<file path="config.mk">
export PLATFORM = ihp-sg13g2
export DESIGN_NAME = ov7670_capture
export DESIGN_NICKNAME = d
export VERILOG_FILES = /design/src/rtl/ov7670_pkg.sv /design/src/rtl/sync_edge.sv /design/src/rtl/ov7670_capture.sv
export SDC_FILE = /design/constraint.sdc
export NUM_CORES = 1
export LEC_CHECK = 0
export BUFFER_PORTS_ARGS = -buffer_cell sg13g2_buf_2
export CAP_MARGIN = 5
export CORE_ASPECT_RATIO = 0.8
export CORE_MARGIN = 25
export CORE_UTILIZATION = 55
export CTS_CLUSTER_DIAMETER = 50
export DETAILED_ROUTE_END_ITERATION = 12
export PLACE_DENSITY = 0.78
export RECOVER_POWER = 25
export REMOVE_ABC_BUFFERS = 1
export SYNTH_ARGS = -nofsm -noshare
export SYNTH_HDL_FRONTEND = slang
export SYNTH_SLANG_ARGS = --single-unit
</file>
<file path="constraint.sdc">
create_clock -name i_clk -period 2.25 [get_ports i_clk]
set_input_delay 0.45 -clock i_clk [delete_from_list [all_inputs] [get_ports i_clk]]
set_output_delay 0.45 -clock i_clk [all_outputs]
set_load 0.02 [all_outputs]
</file>
<file path="src/rtl/ov7670_pkg.sv">
// Shared definitions for the OV7670 camera path: capture FSM encoding,
// frame geometry and the SCCB device addresses used by the control block.
package ov7670_pkg;

    typedef enum logic [1:0] {
        ST_IDLE       = 2'd0,
        ST_WAIT_FRAME = 2'd1,
        ST_CAPTURE    = 2'd2
    } cap_state_t;

    localparam int QVGA_H = 320;
    localparam int QVGA_V = 240;
    localparam int VGA_H  = 640;
    localparam int VGA_V  = 480;

    localparam logic [7:0] SCCB_WR_ADDR = 8'h42;
    localparam logic [7:0] SCCB_RD_ADDR = 8'h43;

    function automatic int frame_pixels(input int h, input int v);
        return h * v;
    endfunction

endpackage

</file>
<file path="src/rtl/sync_edge.sv">
// 1-bit two-flop synchroniser followed by a history flop for edge detection.
module sync_edge (
    input  logic i_clk,
    input  logic i_rst,
    input  logic i_d,
    output logic o_level,
    output logic o_rise,
    output logic o_fall
);
    logic r_s1, r_s2, r_s3;

    always_ff @(posedge i_clk) begin
        if (i_rst) begin
            r_s1 <= 1'b0;
            r_s2 <= 1'b0;
            r_s3 <= 1'b0;
        end else begin
            r_s1 <= i_d;
            r_s2 <= r_s1;
            r_s3 <= r_s2;
        end
    end

    assign o_level = r_s2;
    assign o_rise  = r_s2 & ~r_s3;
    assign o_fall  = ~r_s2 & r_s3;

endmodule

</file>
<file path="src/rtl/ov7670_capture.sv">
// Oversampled OV7670 capture: pairs camera bytes into RGB565 pixels and
// writes them with linear addresses into the frame-buffer write port.
module ov7670_capture
    import ov7670_pkg::*;
#(
    parameter int H_PIXELS = QVGA_H,
    parameter int V_LINES  = QVGA_V,
    parameter int ADDR_W   = 17
) (
    input  logic              i_clk,
    input  logic              i_rst,
    input  logic              i_enable,
    input  logic              i_ov7670_pclk,
    input  logic              i_ov7670_vsync,
    input  logic              i_ov7670_href,
    input  logic [7:0]        i_ov7670_data,
    output logic              o_pix_wren,
    output logic [ADDR_W-1:0] o_pix_addr,
    output logic [15:0]       o_pix_data,
    output logic              o_frame_start,
    output logic              o_frame_done,
    output logic              o_frame_err,
    output logic [8:0]        o_line_cnt,
    output logic              o_busy
);
    localparam int                FRAME_PIX = frame_pixels(H_PIXELS, V_LINES);
    localparam logic [ADDR_W-1:0] ADDR_END  = ADDR_W'(FRAME_PIX);
    localparam logic [8:0]        LINE_END  = 9'(V_LINES);

    logic w_pclk_lvl, w_pclk_rise, w_pclk_fall;
    logic w_href_lvl, w_href_rise, w_href_fall;
    logic w_vs_lvl, w_vs_rise, w_vs_fall;

    sync_edge u_sync_pclk (.i_clk(i_clk), .i_rst(i_rst), .i_d(i_ov7670_pclk),
                           .o_level(w_pclk_lvl), .o_rise(w_pclk_rise), .o_fall(w_pclk_fall));
    sync_edge u_sync_href (.i_clk(i_clk), .i_rst(i_rst), .i_d(i_ov7670_href),
                           .o_level(w_href_lvl), .o_rise(w_href_rise), .o_fall(w_href_fall));
    sync_edge u_sync_vs   (.i_clk(i_clk), .i_rst(i_rst), .i_d(i_ov7670_vsync),
                           .o_level(w_vs_lvl), .o_rise(w_vs_rise), .o_fall(w_vs_fall));

    logic w_unused;
    assign w_unused = &{1'b0, w_pclk_lvl, w_pclk_fall, w_href_rise, w_vs_lvl};

    // Data bank is two flops deep so bytes line up with the synchronised PCLK level.
    logic [7:0] r_d_s1, r_d_s2;
    always_ff @(posedge i_clk) begin
        if (i_rst) begin
            r_d_s1 <= '0;
            r_d_s2 <= '0;
        end else begin
            r_d_s1 <= i_ov7670_data;
            r_d_s2 <= r_d_s1;
        end
    end

    cap_state_t        r_state;
    logic              r_phase;
    logic [7:0]        r_hi;
    logic [ADDR_W-1:0] r_addr;
    logic [8:0]        r_line_cnt;
    logic              r_err, r_start, r_done;
    logic              r_wr_req;
    logic [ADDR_W-1:0] r_wr_addr;
    logic [15:0]       r_wr_data;

    logic              w_byte_stb, w_pix_done, w_ovf, w_phase_pix, w_geom_bad;
    logic [ADDR_W-1:0] w_addr_nxt;
    logic [8:0]        w_line_nxt;

    // Pixel effects are resolved first; line-end and frame-end checks see the result.
    assign w_byte_stb  = w_pclk_rise & w_href_lvl;
    assign w_pix_done  = w_byte_stb & r_phase;
    assign w_ovf       = w_pix_done & (r_addr == ADDR_END);
    assign w_addr_nxt  = (w_pix_done & ~w_ovf) ? r_addr + ADDR_W'(1) : r_addr;
    assign w_phase_pix = w_byte_stb ? ~r_phase : r_phase;
    assign w_line_nxt  = w_href_fall ? r_line_cnt + 9'd1 : r_line_cnt;
    assign w_geom_bad  = (w_addr_nxt != ADDR_END) | (w_line_nxt != LINE_END);

    always_ff @(posedge i_clk) begin
        if (i_rst) begin
            r_state    <= ST_IDLE;
            r_phase    <= 1'b0;
            r_hi       <= '0;
            r_addr     <= '0;
            r_line_cnt <= '0;
            r_err      <= 1'b0;
            r_start    <= 1'b0;
            r_done     <= 1'b0;
            r_wr_req   <= 1'b0;
            r_wr_addr  <= '0;
            r_wr_data  <= '0;
        end else begin
            r_start  <= 1'b0;
            r_done   <= 1'b0;
            r_wr_req <= 1'b0;
            case (r_state)
                ST_IDLE: begin
                    if (i_enable) r_state <= ST_WAIT_FRAME;
                end
                ST_WAIT_FRAME: begin
                    if (!i_enable) begin
                        r_state <= ST_IDLE;
                    end else if (w_vs_fall) begin
                        r_addr     <= '0;
                        r_phase    <= 1'b0;
                        r_line_cnt <= '0;
                        r_err      <= 1'b0;
                        r_start    <= 1'b1;
                        r_state    <= ST_CAPTURE;
                    end
                end
                ST_CAPTURE: begin
                    if (w_byte_stb) begin
                        if (!r_phase) begin
                            r_hi <= r_d_s2;
                        end else if (!w_ovf) begin
                            r_wr_req  <= 1'b1;
                            r_wr_addr <= r_addr;
                            r_wr_data <= {r_hi, r_d_s2};
                        end
                    end
                    r_addr     <= w_addr_nxt;
                    r_phase    <= w_href_fall ? 1'b0 : w_phase_pix;
                    r_line_cnt <= w_line_nxt;
                    if (w_ovf || (w_href_fall && w_phase_pix) || (w_vs_rise && w_geom_bad))
                        r_err <= 1'b1;
                    if (w_vs_rise) begin
                        r_done  <= 1'b1;
                        r_state <= i_enable ? ST_WAIT_FRAME : ST_IDLE;
                    end
                end
                default: r_state <= ST_IDLE;
            endcase
        end
    end

    // Write port output stage.
    logic              r_pix_wren;
    logic [ADDR_W-1:0] r_pix_addr;
    logic [15:0]       r_pix_data;
    always_ff @(posedge i_clk) begin
        if (i_rst) begin
            r_pix_wren <= 1'b0;
            r_pix_addr <= '0;
            r_pix_data <= '0;
        end else begin
            r_pix_wren <= r_wr_req;
            r_pix_addr <= r_wr_addr;
            r_pix_data <= r_wr_data;
        end
    end

    assign o_pix_wren    = r_pix_wren;
    assign o_pix_addr    = r_pix_addr;
    assign o_pix_data    = r_pix_data;
    assign o_frame_start = r_start;
    assign o_frame_done  = r_done;
    assign o_frame_err   = r_err;
    assign o_line_cnt    = r_line_cnt;
    assign o_busy        = (r_state == ST_CAPTURE);

endmodule

</file>
Yosys cells after proc, flatten, opt, wreduce, memory -nomap -nowiden
Index checks and enable logic that the tools add are counted.

Bits in registers: 133. Output and inout port bits: 47. Logic and storage cells: 95.

Add/subtract/negate cells: 2. Equal/unequal tests: 11. Multiplexer cells: 24. Bitwise operators: 19. Reduce and logical (&&, ||, !) cells: 14.

Operators with widths (count): $mux 17 (3); $pmux 17 s2 (1); $mux 9 (3); $pmux 9 s2 (1); $add 17x1->17 const B (1); $eq 17x17->1 const B (1); $ne 17x17->1 const B (1); $not 1->1 (10); $add 9x1->9 const B (1); $mux 1 (9); $ne 9x8->1 const B (1); $reduce_and 3->1 (3); $and 1x1->1 (8); $mux 2 (4); $reduce_and 4->1 (2); $ne 2x1->1 const B (3); $pmux 2 s3 (1); $ne 2x2->1 const B (2); $pmux 1 s2 (2); $reduce_or 4->1 (1); $ne 3x2->1 const B (1); $reduce_or 3->1 (1); $eq 2x1->1 const B (1); $eq 2x2->1 const B (1); other kinds (6) (8).

Logic depth before layout (Yosys ltp)
Gate-level depths: netlist (run 1).

Depth in word-level cells: 14. Gate-level depth with buffers: 9. Depth with buffers taken out: 7.

Hierarchy
A second synthesis (run 1) with hierarchy kept.

Cells, all modules: 575. Area, all modules: 10483.8 um^2.

Modules (own cells, without submodules): ov7670_capture (times used 1, cells each 548, area an instance 9852.3 um^2, sequential area each 6074.6 um^2); sync_edge (times used 3, cells each 9, area an instance 210.5 um^2, sequential area each 147.0 um^2).

Worst setup path after synthesis (run 1)
No wires, ideal clock.

Path kind: input to register. Start: in i_enable. End: reg r_addr[12]. Setup time: 0.127 ns. Arrival time: 1.244 ns. Required time: 2.123 ns. Path slack: 0.879 ns. Stages: 8. Path buffers: 3. Cell sequence: nand3b_1 or2_1 buf_1 and2_1 buf_1 buf_2 o21ai_1 a21oi_1.

Longest elaborated chain between the ends: 2.

Ends and longest elaborated chain: start: declaration (line ov7670_capture.sv:12) `input logic i_enable,`; $ne 2x2->1 (no line); $reduce_and 3->1 (no line); end signal: assignment (line ov7670_capture.sv:122) `r_addr <= w_addr_nxt;`; end: declaration (line ov7670_capture.sv:59) `logic [ADDR_W-1:0] r_addr;`.

No other way between the ends. A chain may end at the register's enable or synchronous reset.

Final worst setup path (run 1)
Start: reg u_sync_href.r_s2, in the netlist u_sync_href.o_level. End: reg r_wr_data[4].

Longest elaborated chain between the ends: 5.

Ends and longest elaborated chain: start: declaration (line sync_edge.sv:10) `logic r_s1, r_s2, r_s3;`; start signal: assignment (line sync_edge.sv:19) `r_s2 <= r_s1;`; $and 1x1->1 (*) (line ov7670_capture.sv:71) `assign w_byte_stb = w_pclk_rise & w_href_lvl;`; $and 1x1->1 (line ov7670_capture.sv:72) `assign w_pix_done = w_byte_stb & r_phase;`; $and 1x1->1 (line ov7670_capture.sv:73) `assign w_ovf = w_pix_done & (r_addr == ADDR_END);`; $not 1->1 (no line); $reduce_and 4->1 (no line) (*); end signal: assignment (line ov7670_capture.sv:119) `r_wr_data <= {r_hi, r_d_s2};`; end: declaration (line ov7670_capture.sv:64) `logic [15:0] r_wr_data;`.

Mark *: on every way between the ends. The rest lies on a longest branch, timed or not.

==> results of run 1 <==
path summary, 6_finish.rpt:
| path | start | to | slack [ns] |
|---|---|---|---|
| worst max-delay path | u_sync_href.o_level$_SDFF_PP0_ | r_wr_data[4]$_SDFFE_PP0P_ | 0.49 |
| worst min register to register | r_d_s1[0]$_SDFF_PP0_ | r_d_s2[0]$_SDFF_PP0_ | 0.25 |
| worst max register to register | u_sync_href.o_level$_SDFF_PP0_ | r_wr_data[4]$_SDFFE_PP0P_ | 0.49 |
| worst min-delay path | i_ov7670_data[1] | r_d_s1[1]$_SDFF_PP0_ | 0.24 |
placed cells by master (no fill, tap or decap), drive strengths merged, types with 4 or more instances in the layout:
cell    count
nand2      34
buf       152
nor2       28
nor4       10
and2        9
o21ai      58
a22oi       8
nand3b      5
nand4      11
nor2b      61
nand2b      4
inv        50
nor3       12
tiehi     133
dfrbpq    133
a21oi      70
nand3      15
metrics by stage:
step	std cells	hold slack, ns	cell area [sq um]	total power, mW
detailed placement	750	0.2489	11690	3.333
global route	804	0.2173	13220	6.424
floorplan	647	0.2432	10820	3.295
finish	804	0.2378	13220	6.274
CTS	804	0.2210	13220	6.285
global placement	750	0.2481	11690	3.330
area by class of cell:
cell class | instances | area [sq um] | share of cell area
clock buffers | 49 | 1504 | 0.1138
clock inverters | 5 | 27.22 | 0.002058
inverters | 45 | 244.9 | 0.01853
multi-input cells | 336 | 3099 | 0.2344
flip-flops and latches | 133 | 6516 | 0.4928
tie cells | 133 | 965.3 | 0.07301
repair buffers | 103 | 865.5 | 0.06546
power groups by stage:
| stage | sequential [mW] | combinational (mW) | clock (mW) |
|---|---|---|---|
| floorplan | 3.25 | 0.0420 | 0 |
| CTS | 3.23 | 0.0791 | 2.98 |
| detailed placement | 3.25 | 0.0782 | 0 |
| finish | 3.23 | 0.0838 | 2.96 |
| global placement | 3.25 | 0.0764 | 0 |
| global route | 3.23 | 0.0957 | 3.10 |
state kept, by name, summed over array words and instances (netlist names), 8 cells and up:
register    flops
r_d_s2          8
r_hi            8
r_d_s1          8
r_wr_data      16
r_wr_addr      17
o_pix_data     16
r_addr         17
o_line_cnt      9
o_pix_addr     17
worst max-delay path: stages (launching register included):
cell and delay [ns]:
sg13g2_dfrbpq_1 0.21, sg13g2_nand3b_1 0.25, sg13g2_nor3_1 0.26, sg13g2_and2_1 0.22
sg13g2_buf_1 0.13, sg13g2_buf_1 0.16, sg13g2_buf_1 0.19, sg13g2_o21ai_1 0.10
sg13g2_a21oi_1 0.10
per-layer routing:
metal	wire length (um)	vias up	track usage
Metal2	10370	1874	0.1925
Metal4	229	0	0
Metal3	7401	60	0.1015
Metal1	-	2328	-
Metal5	0	-	0
cell families (layout without fill, tap and decap cells):
group / count (synthesis) / count (layout)
AO/OA/AOI/OAI: 140 / 140
XOR/XNOR: 2 / 2
buffers and inverters: 84 / 202
flip-flops: 133 / 133
multiplexers: 2 / 2
other: 1 / 133
AND/OR/NAND/NOR: 192 / 192
==> results.yml, run 1 <==
cells_and_area:
  fillers: 749
  num_antenna_cells: 0
  fin_util: 0.7439
  drive_gt1_frac: 0.1443
  synthToLayoutAreaGrowth_pct: 29.27
  finish.net_count: 815
clock_network:
  number_of_buffers_inserted_during_clock_tree_synthesis: 49
  clock-root-buffer: "sg13g2_buf_8"
  cts-resized-gates: 0
  cts.hold.buffers_added: 0
  worstSkewPairLatency_ns: 0.36
  cts-htree-levels: 5
  worst_path_clk_slew_ns: 0.02
  post-cts-setup-buffers: 0
  tritoncts_clock_tree: "built"
  clkSinkCount: 133
  max-clock-path-buffers: 3
floorplan:
  die_area_sq_um: 34820
  top_level_ports: 61
  core_region_area_sq_um: 17770
  die_w_um: 202.5
  well_tap_count: 0
  fp-row-count: 31
  initial_core_util: 0.5754
  die_h_um: 172.0
synth:
  yosysWarningCount: 1
  synth_top_cell_by_area: "sg13g2_dfrbpq_1"
  synth_compound_gate_area_share: 0.1279
  ys.flop_type: "sg13g2_dfrbpq_1"
  yosys.area_share.xor_xnor: 0.002838
  netlist_top_cells_count: "133 x sg13g2_dfrbpq_1, 69 x sg13g2_a21oi_1, 60 x sg13g2_nor2b_1"
  synth_simple_gate_area_frac: 0.1687
  synthMostInstantiatedCell: "sg13g2_dfrbpq_1"
  post_synth_instance_area_sq_um: 10230
  synth_mux_area_frac: 0.003548
  synth_comb_area_leader: "simple AND/OR/NAND/NOR gates"
  post_synth.cell_area_avg_sq_um: 18.46
  synth_top_area_share: 0.6371
  synth_sequential_area_ratio: 0.6371
  yosys.cell_types.count: 31
  netlist_instances: 554
  synth.area.top_cells: "sg13g2_dfrbpq_1 64%, sg13g2_a21oi_1 6.1%, sg13g2_nor2b_1 5.3%"
  yosys_register_bits: 133
power_and_ir_drop:
  switching_share: 0.1461
  power_per_cell_area_nw_per_um2: 474.5
  power_switching_mw: 0.9170
  combPwrFrac: 0.013
  power_report.internal_total_mw: 5.357
  p_seq_frac: 0.515
  ir_drop_mv: 9.666
  power.static_leakage_nw: 375.6
  clock_power_share: 0.472
place:
  routabilityCongestion: 0.4691
  dpl.hpwl_um: 12830
  io_buffer_count: 60
  worst_setup_slack_post_dpl_ns: 0.5205
sta:
  slew-limit-headroom: 0.8308
  timing_max_transition_violations_final: 0
  timing.setup.tns_ns: 0
  fin_crit_ns: 1.763
  finalClockSkew_ns: 0.005120
  setup_violations: 0
  pins_over_their_fanout_limit: 1
  setup_slack_ns: 0.4873
  hold_viol_final: 0
  max_slew.worst_pin.slew_ns: 0.4242
  rsz0062_at_grt: "no"
  min_period_over_period: 0.7834
  maxClockFrequency_ghz: 0.5673
critical_path:
  r2r.worst_path.cells: 8
  cp_data_required_time_ns: 2.47
  worstSetupEndpointType: "register"
  worstPathMaxFanout: 8
  setup.worst_path.start_class: "register"
  arrival_worst_endpoint_ns: 1.99
  timing_worst_setup_path_type: "reg2reg"
global_routing:
  grt.total_usage: 0.07056
  grt_pass1_vias: 4330
  grt_first_pass_wirelength_um: 28720
  pin_count_of_the_biggest_net_entering_global_routing: 17
  initial_antenna_violation_count: 0
  grt_overflow_total: 0
worst_hold_path:
  hold_depth: 2
  hp-class: "in2reg"
routing:
  first_iter_violations: 278
  routed_wire_length_per_instance_um: 22.39
  route.antenna.remaining_nets: 0
  route.vias.total: 4262
  number_of_remaining_drc_errors: 0
  route.detailed.vias_per_inst: 5.301
  drt_pass1_iterations: 4
  postRouteWirelength_um: 18010
status:
  result_of_the_run: "finished, violations left"
  failing_checks: "max-fanout violations"
job:
  timing.max_cap.violations: 0
Power figures use the tool's default switching activity.
==> run 2, diff against run 1 <==
==> constraint.sdc (replaced) <==
create_clock -name i_clk -period 1.67 [get_ports i_clk]
set_input_delay 0.334 -clock i_clk [delete_from_list [all_inputs] [get_ports i_clk]]
set_output_delay 0.334 -clock i_clk [all_outputs]
set_load 0.02 [all_outputs]
==> run 2 against run 1 <==
Against the previous run:
- the run still ends with max-fanout violations unresolved
- routed wire length decreased by 1.7%
- core utilization increased by 0.74 points
- maximum frequency increased by 16%
- clock power increased by 34%
- first-iteration DRC count decreased by 28%
- global-route usage decreased by 0.12 points
- combinational power increased by 36%
- largest cell class unchanged
==> results.yml, run 2 (synthesized netlist as in run 1, its figures left out) <==
critical_path:
  ff2ff_setup_slack_ns: 0.15
  setup.worst_path.end: "r_wr_data[13]$_SDFFE_PP0P_"
  worstSetupEndpointType: "register"
  cp_data_required_time_ns: 1.90
  r2r.worst_path.cells: 8
  arrival_worst_endpoint_ns: 1.75
  setup.worst_path.start_class: "register"
  worstPathMaxFanout: 8
  crit_chain: "or3_1, nor4_1, nand3_1, and2_2, buf_2, buf_1, o21ai_1, a21oi_1"
  setup.worst_path.start: "r_addr[7]$_SDFFE_PP0P_"
  timing.rr.start: "r_addr[7]$_SDFFE_PP0P_"
  timing_worst_setup_path_type: "reg2reg"
  critical_path.reg2reg.endpoint: "r_wr_data[13]$_SDFFE_PP0P_"
  cpPeakStageDelay_ns: 0.21
  slowest_stage: "sg13g2_dfrbpq_1"
sta:
  setup_slack_ns: 0.1482
  timing_max_transition_violations_final: 0
  finalClockSkew_ns: 0.01196
  pins_over_their_fanout_limit: 1
  min_period_over_period: 0.9112
  fin_crit_ns: 1.522
  fin_hold_ws_ns: 0.1135
  slew-limit-headroom: 0.8489
  maxClockFrequency_ghz: 0.6571
  rsz0062_at_grt: "no"
  max_slew.worst_pin.slew_ns: 0.3790
  hold_viol_final: 0
  timing.setup.tns_ns: 0
  setup_violations: 0
cells_and_area:
  post-route-cell-area_sq_um: 13350
  finish.net_count: 828
  most_frequent_cells_in_the_layout: "133 x sg13g2_dfrbpq_1, 133 x sg13g2_tiehi, 69 x sg13g2_a21oi_1"
  synthToLayoutAreaGrowth_pct: 30.55
  drive_gt1_frac: 0.1506
  num_antenna_cells: 0
place:
  dpl.hpwl_um: 12950
  worst_setup_slack_post_dpl_ns: 0.1221
  io_buffer_count: 60
  dpl_cell_area_sq_um: 11760
  routabilityCongestion: 0.4685
global_routing:
  initial_antenna_violation_count: 0
  grt_overflow_total: 0
  grt_util_metal4: 0.0007758
  pin_count_of_the_biggest_net_entering_global_routing: 17
  grt_first_pass_wirelength_um: 28080
  metal3_usage: 0.1013
  grt.total_usage: 0.06936
  global_routing_metal2_resource_utilization: 0.1864
  global_routing_s_busiest_layer: "Metal2"
  grt_pass1_vias: 4344
floorplan:
  core_region_area_sq_um: 17770
  top_level_ports: 61
  well_tap_count: 0
  die_w_um: 202.5
  die_h_um: 172.0
  fp-row-count: 31
  die_area_sq_um: 34820
  initial_core_util: 0.5754
power_and_ir_drop:
  combPwrFrac: 0.013
  p_seq_frac: 0.516
  power_per_cell_area_nw_per_um2: 631.9
  clock_power_share: 0.471
  power_switching_mw: 1.217
  power_report.internal_total_mw: 7.221
  power.static_leakage_nw: 366.4
  switching_share: 0.1442
  ir_drop_mv: 36.33
worst_hold_path:
  hp-class: "in2reg"
routing:
  number_of_remaining_drc_errors: 0
  routed-wl-metal3_um: 7104
  postRouteWirelength_um: 17710
  route.antenna.remaining_nets: 0
  routed_wire_length_per_instance_um: 21.67
  route.detailed.vias_per_inst: 5.291
  route.vias.total: 4323
  metal4_routed_wl_um: 540
  drt_pass1_iterations: 4
  wl_metal2_um: 10060
  first_iter_violations: 200
status:
  failing_checks: "max-fanout violations"
  result_of_the_run: "finished, violations left"
clock_network:
  clock-root-buffer: "sg13g2_buf_8"
  clkSinkCount: 133
  number_of_buffers_inserted_during_clock_tree_synthesis: 49
  max-clock-path-buffers: 3
  worstSkewPairLatency_ns: 0.37
  tritoncts_clock_tree: "built"
  cts-htree-levels: 5
  worst_path_clk_slew_ns: 0.02
job:
  timing.max_cap.violations: 0
-- run 2: cell count changes in the layout (fill, tap and decap cells not counted) --
cell and change:
sg13g2_and2_1 -1, sg13g2_buf_1 +9, sg13g2_and2_2 +1, sg13g2_nor4_2 +2, sg13g2_nor4_1 -2, sg13g2_buf_2 +3
sg13g2_buf_4 +1
-- run 2: per-stage QoR --
| step | cells | util | power (mW) |
|---|---|---|---|
| 6_report | 817 | 0.7512 | 8.438 |
| 5_1_grt | 817 | 0.7512 | 8.666 |
| 2_1_floorplan | 647 | - | 4.439 |
| 4_1_cts | 813 | 0.7479 | 8.479 |
| 3_3_place_gp | 759 | 0.6617 | 4.488 |
| 3_5_place_dp | 759 | 0.6617 | 4.491 |
-- run 2: final cells by class --
cell class | instances | area [sq um]
Clock buffer | 49 | 1504
Multi-Input combinational cell | 336 | 3123
Sequential cell | 133 | 6516
Fill cell | 758 | 4422
Tie cell | 133 | 965.3
Clock inverter | 5 | 27.22
Inverter | 45 | 244.9
Timing Repair Buffer | 116 | 972.5
-- run 2: worst max-delay path: cells and delay by family, from the launching register on --
kind            cells  cell delay [ns]
buf+inv             2             0.28
compound gates      2             0.18
flops               1             0.21
simple gates        4             0.71
-- run 2: timing repair --
item,4_1_cts,5_1_grt
resized for setup,0,4
endpoints found under the setup margin,0,12
setup buffers,0,4
hold buffers,0,0
-- run 2: routing by layer --
metal | share of wire | vias to the layer above
Metal1 | - | 2352
Metal2 | 0.57 | 1852
Metal3 | 0.40 | 117
Metal4 | 0.030 | 2
Metal5 | 0.00017 | -
-- run 2: worst min path at each step --
stage                         startpoint  cells after the start  slack, ns               endpoint
detailed placement  r_d_s1[1]$_SDFF_PP0_                      1       0.25   r_d_s2[1]$_SDFF_PP0_
global route            i_ov7670_data[6]                      2       0.07   r_d_s1[6]$_SDFF_PP0_
CTS                     i_ov7670_data[6]                      2        0.1   r_d_s1[6]$_SDFF_PP0_
floorplan            r_wr_req$_SDFF_PP0_                      1       0.24  o_pix_wren$_SDFF_PP0_
global placement    r_d_s1[7]$_SDFF_PP0_                      1       0.25   r_d_s2[7]$_SDFF_PP0_
finish                  i_ov7670_data[6]                      2       0.11   r_d_s1[6]$_SDFF_PP0_
-- run 2: power by group through the flow --
stage          Combinational [mW]  Clock, mW  Sequential [mW]
6_report                    0.114       3.97             4.35
5_1_grt                     0.130       4.18             4.35
4_1_cts                     0.108       4.02             4.35
3_5_place_dp                0.107          0             4.38
3_3_place_gp                0.104          0             4.38
2_1_floorplan              0.0566          0             4.38
==> run 3, diff against run 2 <==
--- a/config.mk
+++ b/config.mk
@@ -5,14 +5,14 @@
 export SDC_FILE = /design/constraint.sdc
 export NUM_CORES = 1
 export LEC_CHECK = 0
-export BUFFER_PORTS_ARGS = -buffer_cell sg13g2_buf_2
 export CAP_MARGIN = 5
 export CORE_ASPECT_RATIO = 0.8
 export CORE_MARGIN = 25
 export CORE_UTILIZATION = 55
 export CTS_CLUSTER_DIAMETER = 50
 export DETAILED_ROUTE_END_ITERATION = 12
-export PLACE_DENSITY = 0.78
+export DONT_BUFFER_PORTS = 1
+export PLACE_DENSITY = 0.74
 export RECOVER_POWER = 25
 export REMOVE_ABC_BUFFERS = 1
 export SYNTH_ARGS = -nofsm -noshare
==> run 3 against run 2 <==
Against the previous run:
- the run still ends with max-fanout violations unresolved
- routed wire length shrank 6.3%
- final area down 5.3%
- maximum frequency decreased by 2.9%
- clock power barely moved
- core utilization shrank 4.0 points
- largest cell class unchanged
- register-to-register slack got worse by 0.03 ns
- clock-buffer cell count unchanged
- flip-flop and latch count unchanged
- non-clock buffer count down 81
- highest routed layer is now Metal4
==> results.yml, run 3 (synthesized netlist as in run 1, its figures left out) <==
place:
  dpl.hpwl_um: 11360
  routabilityCongestion: 0.4711
  dp.cells: 682
  io_buffer_count: 0
global_routing:
  global_routing_s_busiest_layer: "Metal2"
  grt_util_metal4: 0
  grt_first_pass_wirelength_um: 26270
  grt.total_usage: 0.06515
  initial_antenna_violation_count: 0
  metal3_usage: 0.09759
  grt_overflow_total: 0
  pin_count_of_the_biggest_net_entering_global_routing: 98
  global_routing_metal2_resource_utilization: 0.1726
  grt_pass1_vias: 4121
routing:
  number_of_remaining_drc_errors: 0
  postRouteWirelength_um: 16590
  drt_pass1_iterations: 4
  route.vias.total: 4022
  route.detailed.vias_per_inst: 5.465
  routed_wire_length_per_instance_um: 22.54
  route.antenna.remaining_nets: 0
  first_iter_violations: 223
cells_and_area:
  drive_gt1_frac: 0.08152
  instances_no_fill: 736
  regArea_sq_um: 6516
  most_frequent_cells_in_the_layout: "133 x sg13g2_dfrbpq_1, 133 x sg13g2_tiehi, 69 x sg13g2_a21oi_1"
  finish.net_count: 747
  synthToLayoutAreaGrowth_pct: 23.63
  fillers: 740
  num_antenna_cells: 0
  multi_input_area_sq_um: 3110
floorplan:
  well_tap_count: 0
  die_area_sq_um: 34820
  die_h_um: 172.0
  top_level_ports: 61
  fp-row-count: 31
  die_w_um: 202.5
  core_region_area_sq_um: 17770
  initial_core_util: 0.5754
power_and_ir_drop:
  power_per_cell_area_nw_per_um2: 663.8
  ir_drop_mv: 21.31
  power.static_leakage_nw: 408.3
critical_path:
  setup.worst_path.start_class: "register"
  arrival_worst_endpoint_ns: 1.23
  crit_chain: "nand2b_1, buf_1, inv_1, buf_2"
  worstSetupEndpointType: "output port"
  timing_worst_setup_path_type: "reg2out"
  cp_data_required_time_ns: 1.34
  cpPeakStageDelay_ns: 0.21
  slowest_stage: "sg13g2_dfrbpq_1"
  worstPathMaxFanout: 7
sta:
  max_slew.worst_pin.slew_ns: 0.3917
  setup_violations: 0
  finalClockSkew_ns: 0.008944
  slew-limit-headroom: 0.8438
  rsz0062_at_grt: "no"
  timing_max_transition_violations_final: 0
  fin_hold_ws_ns: 0.03201
  maxClockFrequency_ghz: 0.6381
  pins_over_their_fanout_limit: 1
  fin_crit_ns: 1.567
  min_period_over_period: 0.9384
  hold_viol_final: 0
clock_network:
  worstSkewPairLatency_ns: 0.37
  worst_path_clk_slew_ns: 0.02
  number_of_buffers_inserted_during_clock_tree_synthesis: 49
  cts-htree-levels: 5
  max-clock-path-buffers: 3
  clock-root-buffer: "sg13g2_buf_8"
  cts.hold.buffers_added: 0
  tritoncts_clock_tree: "built"
  clkSinkCount: 133
status:
  result_of_the_run: "finished, violations left"
  failing_checks: "max-fanout violations"
job:
  timing.max_cap.violations: 0
worst_hold_path:
  hp-class: "in2reg"
[run 3: power breakdown]
group	internal [mW]	switching, mW
clock network	2.84	1.13
registers	4.35	0.00627
logic	0.0183	0.0537
total	7.21	1.19
[run 3: routing by layer]
layer / routed length [um] / up-vias
Metal1: - / 2189
Metal2: 9217 / 1743
Metal3: 6889 / 90
Metal4: 482 / 0
Metal5: 0 / -
[run 3: path summary, 6_finish.rpt]
| check | startpoint | end | slack [ns] | cells past startpoint |
|---|---|---|---|---|
| setup / recovery | r_state[1]$_SDFFE_PP0P_ | o_busy | 0.10 | 4 |
| hold / removal | i_rst | o_pix_addr[9]$_SDFF_PP0_ | 0.03 | 1 |
| setup reg to reg | u_sync_href.o_level$_SDFF_PP0_ | r_addr[11]$_SDFFE_PP0P_ | 0.12 | 7 |
| hold reg to reg | r_d_s1[1]$_SDFF_PP0_ | r_d_s2[1]$_SDFF_PP0_ | 0.25 | 1 |
[run 3: final cells by class]
class                   count  area share
inverters                  45     0.01937
repair buffers             35     0.02195
clock buffers              49      0.1190
clock inverters             5    0.002152
tie cells                 133     0.07634
flip-flops and latches    133      0.5153
multi-input cells         336      0.2459
[run 3: timing repair]
action	4_1_cts	5_1_grt
setup buffers	0	0
resized for setup	0	2
endpoints found under the setup margin	0	2
[run 3: per-stage QoR]
stage	util	setup slack, ns	area (sq um)	total power [mW]	setup TNS [ns]
after global placement	0.6245	0.2438	11100	4.449	0
after floorplan	-	-0.4168	10820	4.439	-16.04
after global routing	0.7114	0.02465	12640	8.605	0
final	0.7114	0.1028	12640	8.393	0
after CTS	0.7107	0.04613	12630	8.432	0
after detailed placement	0.6245	0.1699	11100	4.451	0
[run 3: worst max-delay path: cells and delay by family, from the launching register on]
| family | cells | cell delay [ns] |
|---|---|---|
| flops | 1 | 0.21 |
| simple gates | 1 | 0.15 |
| buf+inv | 3 | 0.51 |
